$ cat config.mk
export PLATFORM = asap7
export DESIGN_NAME = key_debouncer
export DESIGN_NICKNAME = d
export VERILOG_FILES = /design/src/rtl/key_debouncer.sv
export SDC_FILE = /design/constraint.sdc
export NUM_CORES = 1
export LEC_CHECK = 0
export ABC_AREA = 0
export BUFFER_PORTS_ARGS = -buffer_cell BUFx2_ASAP7_75t_R
export CAP_MARGIN = 0
export CORE_ASPECT_RATIO = 1.75
export CORE_UTILIZATION = 64
export CORNER = TC
export CTS_BUF_LIST = BUFx8_ASAP7_75t_R
export DETAILED_ROUTE_END_ITERATION = 10
export PLACE_DENSITY = 0.89
export SYNTH_ARGS = -nofsm -noshare
export SYNTH_HDL_FRONTEND = slang
export SYNTH_SLANG_ARGS = --single-unit
$ cat constraint.sdc
# times in ps, capacitances in fF
create_clock -name clk -period 490 [get_ports clk]
set_clock_uncertainty 10 [all_clocks]
set_input_delay 98 -clock clk [delete_from_list [all_inputs] [get_ports clk]]
set_output_delay 98 -clock clk [all_outputs]
set_load 1 [all_outputs]
$ cat src/rtl/key_debouncer.sv
// -----------------------------------------------------------------------------
// key_debouncer
//   Per-key debouncer and press-event generator for active-low push buttons.
//   Each channel synchronises its raw pin, accepts a level change only after
//   DEBOUNCE_CYCLES consecutive agreeing samples, and produces a clean
//   active-high level plus one-cycle press / release / long-press pulses.
//
// Ports
//   clk           in   system clock, rising edge
//   reset_n       in   asynchronous active-low reset
//   key_n_in      in   [NUM_KEYS] raw button pins, 0 = pressed
//   key_out       out  [NUM_KEYS] debounced level, 1 = pressed
//   press_pulse   out  [NUM_KEYS] one-cycle pulse on accepted press
//   release_pulse out  [NUM_KEYS] one-cycle pulse on accepted release
//   long_press    out  [NUM_KEYS] one-cycle pulse after LONG_CYCLES held
// -----------------------------------------------------------------------------
module key_debouncer #(
   parameter int NUM_KEYS        = 2,
   parameter int DEBOUNCE_CYCLES = 1000000,
   parameter int LONG_CYCLES     = 50000000
) (
   input  logic                clk,
   input  logic                reset_n,
   input  logic [NUM_KEYS-1:0] key_n_in,
   output logic [NUM_KEYS-1:0] key_out,
   output logic [NUM_KEYS-1:0] press_pulse,
   output logic [NUM_KEYS-1:0] release_pulse,
   output logic [NUM_KEYS-1:0] long_press
);

   localparam int CNT_W  = $clog2(DEBOUNCE_CYCLES + 1);
   localparam int HOLD_W = $clog2(LONG_CYCLES + 1);

   localparam logic [CNT_W-1:0]  CNT_LAST  = CNT_W'(DEBOUNCE_CYCLES - 1);
   localparam logic [HOLD_W-1:0] HOLD_LAST = HOLD_W'(LONG_CYCLES - 1);
   localparam logic [HOLD_W-1:0] HOLD_MAX  = HOLD_W'(LONG_CYCLES);

   typedef enum logic [1:0] {
      RELEASED    = 2'd0,
      PRESS_CHK   = 2'd1,
      PRESSED     = 2'd2,
      RELEASE_CHK = 2'd3
   } state_t;

   for (genvar k = 0; k < NUM_KEYS; k++) begin : g_key
      logic              sync1, sync2, raw;
      state_t            state, state_next;
      logic [CNT_W-1:0]  cnt, cnt_next;
      logic [HOLD_W-1:0] hold_cnt, hold_next;
      logic              level, level_next;
      logic              press, press_next;
      logic              rel, rel_next;
      logic              lng, lng_next;
      logic              press_accept, release_accept;

      // Synchroniser output inverted so raw is active-high (1 = pressed).
      assign raw = ~sync2;

      // The sample that completes a check window: current state is a CHK
      // state, the pin still agrees, and this is the last required sample.
      assign press_accept   = (state == PRESS_CHK)   &&  raw && (cnt == CNT_LAST);
      assign release_accept = (state == RELEASE_CHK) && !raw && (cnt == CNT_LAST);

      // State register: synchroniser, FSM, counters and registered outputs.
      always_ff @(posedge clk or negedge reset_n) begin
         if (!reset_n) begin
            sync1    <= 1'b1;
            sync2    <= 1'b1;
            state    <= RELEASED;
            cnt      <= '0;
            hold_cnt <= '0;
            level    <= 1'b0;
            press    <= 1'b0;
            rel      <= 1'b0;
            lng      <= 1'b0;
         end else begin
            sync1    <= key_n_in[k];
            sync2    <= sync1;
            state    <= state_next;
            cnt      <= cnt_next;
            hold_cnt <= hold_next;
            level    <= level_next;
            press    <= press_next;
            rel      <= rel_next;
            lng      <= lng_next;
         end
      end

      // Next-state logic with the debounce counter.
      always_comb begin
         state_next = state;
         cnt_next   = cnt;
         case (state)
            RELEASED: begin
               if (raw) begin
                  state_next = PRESS_CHK;
                  cnt_next   = CNT_W'(1);
               end else begin
                  cnt_next   = '0;
               end
            end
            PRESS_CHK: begin
               if (!raw) begin
                  state_next = RELEASED;
                  cnt_next   = '0;
               end else if (cnt == CNT_LAST) begin
                  state_next = PRESSED;
                  cnt_next   = '0;
               end else begin
                  cnt_next   = cnt + 1'b1;
               end
            end
            PRESSED: begin
               if (!raw) begin
                  state_next = RELEASE_CHK;
                  cnt_next   = CNT_W'(1);
               end
            end
            RELEASE_CHK: begin
               if (raw) begin
                  state_next = PRESSED;
                  cnt_next   = '0;
               end else if (cnt == CNT_LAST) begin
                  state_next = RELEASED;
                  cnt_next   = '0;
               end else begin
                  cnt_next   = cnt + 1'b1;
               end
            end
            default: begin
               state_next = RELEASED;
               cnt_next   = '0;
            end
         endcase
      end

      // Output logic: next values of the registered level, pulses and the
      // hold counter. The hold counter only restarts on a new press so that a
      // rejected release bounce does not reset long-press timing.
      always_comb begin
         level_next = level;
         if (press_accept) begin
            level_next = 1'b1;
         end else if (release_accept) begin
            level_next = 1'b0;
         end
         press_next = press_accept;
         rel_next   = release_accept;

         hold_next  = hold_cnt;
         lng_next   = 1'b0;
         if (press_accept) begin
            hold_next = '0;
         end else if (level && (hold_cnt < HOLD_MAX)) begin
            hold_next = hold_cnt + 1'b1;
            lng_next  = (hold_cnt == HOLD_LAST);
         end
      end

      assign key_out[k]       = level;
      assign press_pulse[k]   = press;
      assign release_pulse[k] = rel;
      assign long_press[k]    = lng;
   end

endmodule

# After elaboration in Yosys (flattened, before gate mapping)
# Index checks and enable logic that the tools add are counted.
dict set report word_totals {
  out_inout_bits 8
  elab_cells 100
  reg_bits 108
}
dict set report op_classes {
  muxes 38
  order_cmp 2
  eq_ne 18
  addsub 4
  bitwise_logic 2
  reduce_logical 18
}
# cell count
set op_table {}
lappend op_table {{two-way mux 20 bit} 8}
lappend op_table {{one-hot mux 20 bit (4 select lines)} 2}
lappend op_table {{two-way mux 26 bit} 4}
lappend op_table {{adder 26 x 1 -> 26 bit, second input constant} 2}
lappend op_table {{== test 26 bit, second input constant} 2}
lappend op_table {{< comparator 26 bit, second input constant} 2}
lappend op_table {{adder 20 x 1 -> 20 bit, second input constant} 2}
lappend op_table {{== test 20 bit, second input constant} 2}
lappend op_table {{two-way mux 2 bit} 12}
lappend op_table {{one-hot mux 2 bit (4 select lines)} 2}
lappend op_table {{logical AND 1 bit} 10}
lappend op_table {{two-way mux 1 bit} 10}
lappend op_table {{!= test 3 x 2 -> 1 bit, second input constant} 3}
lappend op_table {{== test 2 bit, second input constant} 4}
lappend op_table {{!= test 2 bit, second input constant} 4}
lappend op_table {{AND reduction 4 bit} 2}
lappend op_table {{nonzero test 2 bit} 4}
lappend op_table {{== test 2 x 1 -> 1 bit, second input constant} 2}
lappend op_table {{zero test 2 bit} 2}
lappend op_table {{!= test 3 bit, second input constant} 1}
lappend op_table {{inverter 1 bit} 2}

# Longest topological paths before layout
# Gate-level depths: netlist of the first run.
dict set report logic_depth {
  ltp_word 5
  mapped_depth 9
  ltp_nobuf 8
}

# Worst setup path before layout of the first run
# No wires, ideal clock.
dict set report synth_timing {
  path_type {flip-flop to flip-flop}
  from {reg g_key[0].cnt[4]}
  to {reg g_key[0].cnt[17]}
  arrival_ps 325.3
  n_path_buf 0
  setup_ps 18.5
  t_required_ps 461.5
  path_stages_with_launch 7
  path_slack_ps 136.2
  cell_sequence {DFFASRHQNx1 OR4x1 OR5x1 OR5x1 OR3x1 XOR2x2 AND2x4}
}
dict set report synth_between {
  elab_chain_cells 4
  word_cells_on_any_way 6
}
# element line_no
set synth_lines {}
lappend synth_lines {{start, declared} 48} ;# logic [CNT_W-1:0] cnt, cnt_next;
lappend synth_lines {{start signal, assigned} 80} ;# cnt <= cnt_next;
lappend synth_lines {{adder 20 x 1 -> 20 bit or == test 20 bit (tied branches)} --}
lappend synth_lines {{two-way mux 20 bit (*)} {106, 123}}
lappend synth_lines {{two-way mux 20 bit, on equally long branches} {120, 103}}
lappend synth_lines {{one-hot mux 20 bit (4 select lines) (*)} 93} ;# case (state)
# Every way passes the cells marked *; elsewhere a longest branch is shown, timed or not.
# A chain may end at the register's enable or synchronous reset.

# Worst setup path in the final report of the first run
dict set report layout_timing {
  from {reg g_key[1].hold_cnt[13]}
  to {reg g_key[1].hold_cnt[8]}
}
dict set report layout_between {
  elab_chain_cells 3
}
# element line_no
set layout_lines {}
lappend layout_lines {{start, declared} 49} ;# logic [HOLD_W-1:0] hold_cnt, hold_next;
lappend layout_lines {{start signal, assigned} 81} ;# hold_cnt <= hold_next;
lappend layout_lines {{< comparator 26 bit} 154} ;# end else if (level && (hold_cnt < HOLD_MAX)) begin
lappend layout_lines {{logical AND 1 bit} 154}
lappend layout_lines {{nonzero test 2 bit (no line)} --}
# Every way passes these cells.

==> run_results.csv, run 1 <==
group,metric,value,unit
status,status,"finished, final reports clean",
setup_path,start_kind,"flip-flop",
clock_tree,cts_sinks,108,
clock_tree,cts_buffers,9,
worst_hold_path,hp-class,"in2reg",
floorplan,die_area,185,um2
logic_synthesis,synthFlopType,"DFFASRHQNx1",
finish,drive_gt1_frac,0.238,
placed_design,dp_worst_setup_slack,111,ps
routing,drc_errors,0,
routing,wl_per_cell,1.71,um
sta,rsz0062_at_grt,"no",
logic_synthesis,synth_comb_area_leader,"simple AND/OR/NAND/NOR gates",
floorplan,die-height,17.2,um
setup_path,crit_start,"g_key[1].hold_cnt[13]",
logic_synthesis,synth_top_area_cell,"DFFASRHQNx1",
clock_tree,clk_pin_slew,20,ps
finish,synthToLayoutAreaGrowth,11.1,%
sta,period_minus_slack,382,ps
setup_path,critPathMaxStageDelay,74,ps
global_routing,grt_start_max_net_pins,58,
job,drv_cap,0,
clock_tree,cts.htree.levels,3,
setup_path,cp_num_buf_inv,0,
routing,dr_total_vias,5431,
setup_path,crit_path_end_kind,"flip-flop",
power_and_ir_drop,seq_power_share,0.452,
power_and_ir_drop,p_per_area,3460,nW/um2
global_routing,grt_usage,0.0931,
setup_path,crit_slowest_cell,"DFFASRHQNx1",
routing,drt_iter0_markers,212,
floorplan,die_w,10.7,um
floorplan,initial_utilization,0.651,
sta,finalMaxSlewViolations,0,
placed_design,gp_congestion,0.559,
logic_synthesis,syn_area,85.0,um2
logic_synthesis,synth.area.top_cells,"DFFASRHQNx1 (48%), AND3x1 (5.5%), XNOR2x2 (4.7%), AND2x2 (4.2%), OR3x1 (3.9%)",
power_and_ir_drop,power_frac_clock,0.496,
setup_path,r2r-end,"g_key[1].hold_cnt[8]",
setup_path,crit_type,"reg2reg",
logic_synthesis,synth.avg_cell_area,0.151,um2
sta,fin_setup_tns,0,ps
logic_synthesis,synth-xor-area-share,0.0736,
logic_synthesis,yosys.area_share.simple,0.305,
setup_path,path_max_fanout,14,
placed_design,numPortBuffers,11,
global_routing,grt_pass1_wl,2280,um
sta,tightest_slew,186,ps
finish,final_cell_mix,"DFFASRHQNx1 (108), TIEHIx1 (108), AND3x1 (53), INVx1 (50), AND2x2 (41)",
finish,final_nets,675,
setup_path,critPathRequiredTime,518,ps
power_and_ir_drop,combPwrFrac,0.051,
clock_tree,clk_latency,57,ps
power_and_ir_drop,p_leak,0.0667,uW
worst_hold_path,hp-start,"key_n_in[1]",
setup_path,r2r-start,"g_key[1].hold_cnt[13]",
global_routing,grt_overflow,0,
logic_synthesis,ys_seq_elements,108,
finish,antenna_cells,0,
sta,post-route-period-util,0.780,
clock_tree,cts-resized-gates,0,
logic_synthesis,async_reset_ff_frac,1.00,
sta,hold_viol,0,
sta,maxSlewHeadroom,0.418,
setup_path,crit_family,"simple AND/OR/NAND/NOR gates",
sta,final-setup-viol-count,0,
sta,fmax,2.62,GHz
worst_hold_path,worstHoldPathCells,1,
routing,postRouteAntennaNets,0,
power_and_ir_drop,swShare,0.332,
power_and_ir_drop,p_switching,108,uW
worst_hold_path,worst_hold_path.endpoint,"g_key[1].sync1",
floorplan,rows,56,
clock_tree,root_buffer,"BUFx8",
clock_tree,cts_tree,"built",
setup_path,worst-r2r-cell-count,6,
setup_path,rrSetupSlack,108,ps
logic_synthesis,yosysSeqAreaShare,0.482,
logic_synthesis,synth_cells,563,
logic_synthesis,synth-adder-area-share,0,
logic_synthesis,yosysTopAreaCellShare,0.482,
floorplan,pin_count,12,
routing,via_per_inst,6.89,
power_and_ir_drop,internal_power,218,uW
logic_synthesis,synth_compound_area_frac,0.0916,
clock_tree,postCtsSetupBuffers,0,
setup_path,cp_data_arrival_time,410,ps
logic_synthesis,synth.distinct_cells,36,
routing,firstDrtPassIters,4,
clock_tree,holdBufCountCts,0,
power_and_ir_drop,ir_worst_vdd,1580,uV
global_routing,grt_pass1_vias,5161,
routing,routed_wl,1350,um
floorplan,core_area,131,um2
logic_synthesis,ys_warn_count,1,
clock_tree,clk_path_buf_depth,2,
setup_path,path_cells,"OR4x1 > OR4x1 > OR3x1 > AOI21x1 > OR3x1 > AND3x1",
sta,worst_slack,108,ps
placed_design,hpwl,981,um
-- stage by stage --
stage / cell area [um2] / instances / hold slack, ps / utilization / total power, uW
final: 94.4 / 788 / 32.7 / 0.723 / 327
after floorplan: 89.7 / 670 / 36.6 / - / 163
after global routing: 94.4 / 788 / 28.1 / 0.723 / 337
after CTS: 94.4 / 788 / 31.5 / 0.723 / 327
after global placement: 92.2 / 772 / 37.0 / 0.706 / 168
after detailed placement: 92.2 / 772 / 37.1 / 0.706 / 169
-- cell usage after synthesis (2+ instances only) --
cell	n
AND4x1	17
DFFASRHQNx1	108
AND3x1	53
AOI21x1	5
OR4x1	25
OR2x2	21
AND2x2	41
XOR2x2	14
AO21x1	11
OAI21x1	21
BUFx2	20
AND5x1	6
OR5x1	9
NOR3x1	6
NOR2x1	23
OA21x2	13
OR3x1	38
BUFx3	2
AO22x1	2
XNOR2x2	25
OA211x2	10
INVx1	50
NAND2x1	28
NAND3x1	3
-- state kept, by name, indices dropped and copies added, names as in the netlist --
register / cells
g_key.hold_cnt: 52
g_key.cnt: 40
g_key.state: 4
g_key.level: 2
g_key.lng: 2
g_key.press: 2
g_key.rel: 2
g_key.sync1: 2
g_key.sync2: 2
-- routing by layer --
metal,GRT usage,wire (um),vias to the layer above,share of wire
M1,-,-,2041,-
M2,0.181,424,3085,0.31
M3,0.225,813,278,0.60
M4,0.0186,87,27,0.065
M5,0.0216,23,0,0.017
M6,0,0,0,0
M7,0,0,-,0
-- worst max-delay path by stage --
stage                                       end  cells after the start
after floorplan                g_key[0].cnt[17]                      6
after global placement     g_key[1].hold_cnt[8]                      6
after detailed placement  g_key[1].hold_cnt[10]                      8
after CTS                  g_key[1].hold_cnt[8]                      6
after global routing      g_key[1].hold_cnt[10]                      8
final                      g_key[1].hold_cnt[8]                      6
-- cell families (layout without fill, tap and decap cells) --
kind of cell,after synthesis,count (layout)
flops,108,108
buf+inv,74,80
other cells,1,108
compound gates,67,67
xor+xnor,39,39
simple gates,274,274
-- power by group through the flow --
stage | registers (uW) | clock network (uW) | logic, uW
2_1_floorplan | 151 | 0 | 11.1
3_3_place_gp | 152 | 0 | 16.2
3_5_place_dp | 152 | 0 | 16.4
4_1_cts | 148 | 163 | 16.5
5_1_grt | 148 | 171 | 18.1
6_report | 148 | 162 | 16.8
-- layout make-up --
cell class / count / area (um2)
timing repair buffer: 13 / 1.05
fill: 629 / 36.2
multi-input combinational: 380 / 40.0
clock buffer: 9 / 1.57
tie: 108 / 4.72
inverter: 51 / 2.27
sequential: 108 / 40.9
clock inverter: 7 / 0.627
tap: 112 / 3.27
Note: power is estimated with default switching activity, not from simulation.
==> run 2, diff against run 1 <==
- ABC_AREA: 0 -> 1
- CORE_UTILIZATION: 64 -> 59
- PLACE_DENSITY: 0.89 -> 0.87
- clock period: 490 -> 340 ps (I/O delays scaled with it)
==> run 2 against run 1 <==
Effect of this change: synthesized cell count is 54% higher; critical path depth rose by 2; sequential share of layout area down 12 points; register-to-register slack worse by 96 ps; die area grew 41%; count of clock-buffer cells in the layout is the same; sequential power increased by 61%; via count rose by 39%; total power is 81% higher; setup slack lost 96 ps; final cell count is 48% higher; core utilization down 4.6 points; critical path type unchanged; critical endpoint is now g_key[1].hold_cnt[11]; largest cell class is now multi-input combinational cells.
==> run_results.csv, run 2 <==
group,metric,value,unit
status,status,"finished, final reports clean",
finish,final_cell_mix,"INVx1 (112), NAND2x1 (108), NOR2x1 (108), DFFASRHQNx1 (108), TIEHIx1 (108)",
clock_tree,clk_path_buf_depth,2,
clock_tree,cts_sinks,108,
setup_path,cp_data_arrival_time,356,ps
setup_path,critPathMaxStageDelay,78,ps
power_and_ir_drop,p_per_area,4510,nW/um2
finish,drive_gt1_frac,0.219,
sta,finalMaxSlewViolations,0,
power_and_ir_drop,ir_worst_vdd,2810,uV
floorplan,die_area,260,um2
logic_synthesis,ys_seq_elements,108,
setup_path,crit_family,"simple AND/OR/NAND/NOR gates",
setup_path,critPathRequiredTime,368,ps
global_routing,grt_pass1_vias,7444,
sta,hold_slack,15.1,ps
sta,tightest_slew,149,ps
placed_design,gp_congestion,0.557,
routing,wl_m2,601,um
floorplan,rows,68,
finish,post-route-util,0.676,
logic_synthesis,synth.area.top_cells,"DFFASRHQNx1 (35%), NAND2x1 (8.1%), NOR2x1 (8.1%), NAND3x1 (7.3%), OAI21x1 (6.5%)",
setup_path,crit_slowest_cell,"DFFASRHQNx1",
power_and_ir_drop,seq_power_share,0.402,
logic_synthesis,yosysTopAreaCellShare,0.351,
sta,rsz0062_at_grt,"no",
power_and_ir_drop,internal_power,359,uW
clock_tree,clk_latency,58,ps
placed_design,hpwl,1630,um
power_and_ir_drop,p_leak,0.101,uW
routing,firstDrtPassIters,3,
routing,routed_wl,2030,um
setup_path,crit_type,"reg2reg",
sta,fmax,3.05,GHz
routing,dr_total_vias,7553,
floorplan,core_area,194,um2
clock_tree,cts-resized-gates,0,
global_routing,grt_usage,0.0980,
sta,fin_setup_tns,0,ps
clock_tree,cts_tree,"built",
sta,hold_viol,0,
placed_design,numPortBuffers,11,
logic_synthesis,synth.distinct_cells,36,
global_routing,grt_overflow,0,
finish,antenna_cells,0,
routing,wl_per_cell,1.74,um
setup_path,path_cells,"INVx2 > NAND2x2 > NOR2x2 > NAND3x2 > NAND2x2 > INVx4 > NAND2x1 > NAND2x1",
clock_tree,cts_buffers,9,
worst_hold_path,hp-class,"in2async",
sta,maxSlewHeadroom,0.534,
logic_synthesis,synthFlopType,"DFFASRHQNx1",
sta,final-setup-viol-count,0,
power_and_ir_drop,swShare,0.394,
floorplan,die-height,20.6,um
finish,final_nets,1027,
logic_synthesis,synth_common_cells,"INVx1 (112), DFFASRHQNx1 (108), NAND2x1 (108), NOR2x1 (108), OAI21x1 (65)",
clock_tree,postCtsSetupBuffers,0,
global_routing,grt_start_max_net_pins,42,
routing,postRouteAntennaNets,0,
setup_path,rrSetupSlack,12,ps
global_routing,grt_pass1_wl,3390,um
logic_synthesis,ys_warn_count,1,
logic_synthesis,synth_cells,866,
finish,largest_register_ffs,52,
setup_path,path_max_fanout,12,
clock_tree,cts.htree.levels,3,
finish,largestRegisters,"g_key.hold_cnt (52), g_key.cnt (40), g_key.state (4)",
routing,drt_iter0_markers,105,
clock_tree,clk_pin_slew,21,ps
floorplan,die_w,12.6,um
power_and_ir_drop,combPwrFrac,0.183,
floorplan,pin_count,12,
logic_synthesis,syn_area,117,um2
setup_path,start_kind,"flip-flop",
routing,via_per_inst,6.49,
logic_synthesis,synth.avg_cell_area,0.135,um2
finish,largest_register,"g_key.hold_cnt",
power_and_ir_drop,power_frac_clock,0.415,
sta,post-route-period-util,0.965,
clock_tree,root_buffer,"BUFx8",
logic_synthesis,synth_top_area_cell,"DFFASRHQNx1",
floorplan,initial_utilization,0.601,
logic_synthesis,async_reset_ff_frac,1.00,
power_and_ir_drop,p_switching,234,uW
finish,synthToLayoutAreaGrowth,12.6,%
logic_synthesis,synth_most_common_cell,"INVx1",
setup_path,crit_path_end_kind,"flip-flop",
logic_synthesis,yosysSeqAreaShare,0.351,
job,drv_cap,0,
routing,drc_errors,0,
routing,wl_m4,116,um
setup_path,cp_num_buf_inv,2,
routing,dr_wl_m3,1270,um
sta,period_minus_slack,328,ps
finish,layout_commonest_cell,"INVx1",
[run 2: changes by cell type after synthesis, sizes merged, moves of 18 or more]
| cell | before | now |
|---|---|---|
| NAND3 | 3 | 57 |
| NAND2 | 29 | 129 |
| NOR2 | 23 | 124 |
| XNOR2 | 25 | 7 |
| OAI21 | 21 | 65 |
| AOI21 | 5 | 33 |
| AND3 | 55 | 36 |
| OR2 | 21 | 2 |
| OR3 | 38 | 15 |
| OR4 | 25 | 3 |
| INV | 51 | 126 |
[run 2: worst reg2reg max path, delay by kind of cell (launching register included)]
family	cells	stage delay, ps
flip-flops	1	78
buffers and inverters	2	57
AND/OR/NAND/NOR	6	165
[run 2: power by group through the flow]
stage | Combinational, uW | Sequential [uW] | Clock, uW
after CTS | 108 | 238 | 248
after global routing | 115 | 239 | 258
after global placement | 106 | 244 | 0
after floorplan | 80.7 | 246 | 0
final | 109 | 238 | 246
after detailed placement | 108 | 245 | 0
[run 2: metal layers]
metal	GRT usage	share of wire	vias up
M1	-	-	2952
M2	0.183	0.30	4256
M3	0.247	0.63	321
M4	0.0121	0.057	24
M5	0.0234	0.019	0
M6	0	0	0
M7	0	0	-
[run 2: area by class of cell]
class	instances	area (um2)
Clock buffer	9	1.57
Timing Repair Buffer	65	6.04
Clock inverter	7	1.09
Sequential cell	108	40.9
Tap cell	136	3.97
Tie cell	108	4.72
Multi-Input combinational cell	605	67.3
Fill cell	958	62.9
Inverter	126	5.77
[run 2: what timing repair did]
action,in CTS,in global routing
hold endpoints to repair,2,0
endpoints found under the setup margin,0,0
hold buffers,2,0
[run 2: worst paths after layout]
| check | start | end | cells after the start |
|---|---|---|---|
| worst max register to register | g_key[1].state[0] | g_key[1].hold_cnt[11] | 8 |
| worst min register to register | g_key[0].sync1 | g_key[0].sync2 | 1 |
| max in group asynchronous | reset_n | g_key[1].hold_cnt[14] | 2 |
| worst min-delay path | reset_n | g_key[0].cnt[9] | 1 |
| min in group clk | key_n_in[1] | g_key[1].sync1 | 2 |
| worst max-delay path | g_key[1].state[0] | g_key[1].hold_cnt[11] | 8 |
[run 2: metrics by stage]
stage	area, um2	worst slack [ps]	instances	power, uW
after CTS	131	14.3	1164	595
final	131	11.9	1164	593
after floorplan	121	24.0	973	327
after global placement	129	21.1	1146	350
after detailed placement	129	15.4	1146	353
after global routing	131	0.384	1164	612
[run 2: kinds of logic after synthesis]
group / synth area share
AO/OA/AOI/OAI: 0.126
XOR/XNOR: 0.0453
buffers and inverters: 0.0722
flip-flops: 0.351
other: 0.000375
AND/OR/NAND/NOR: 0.405
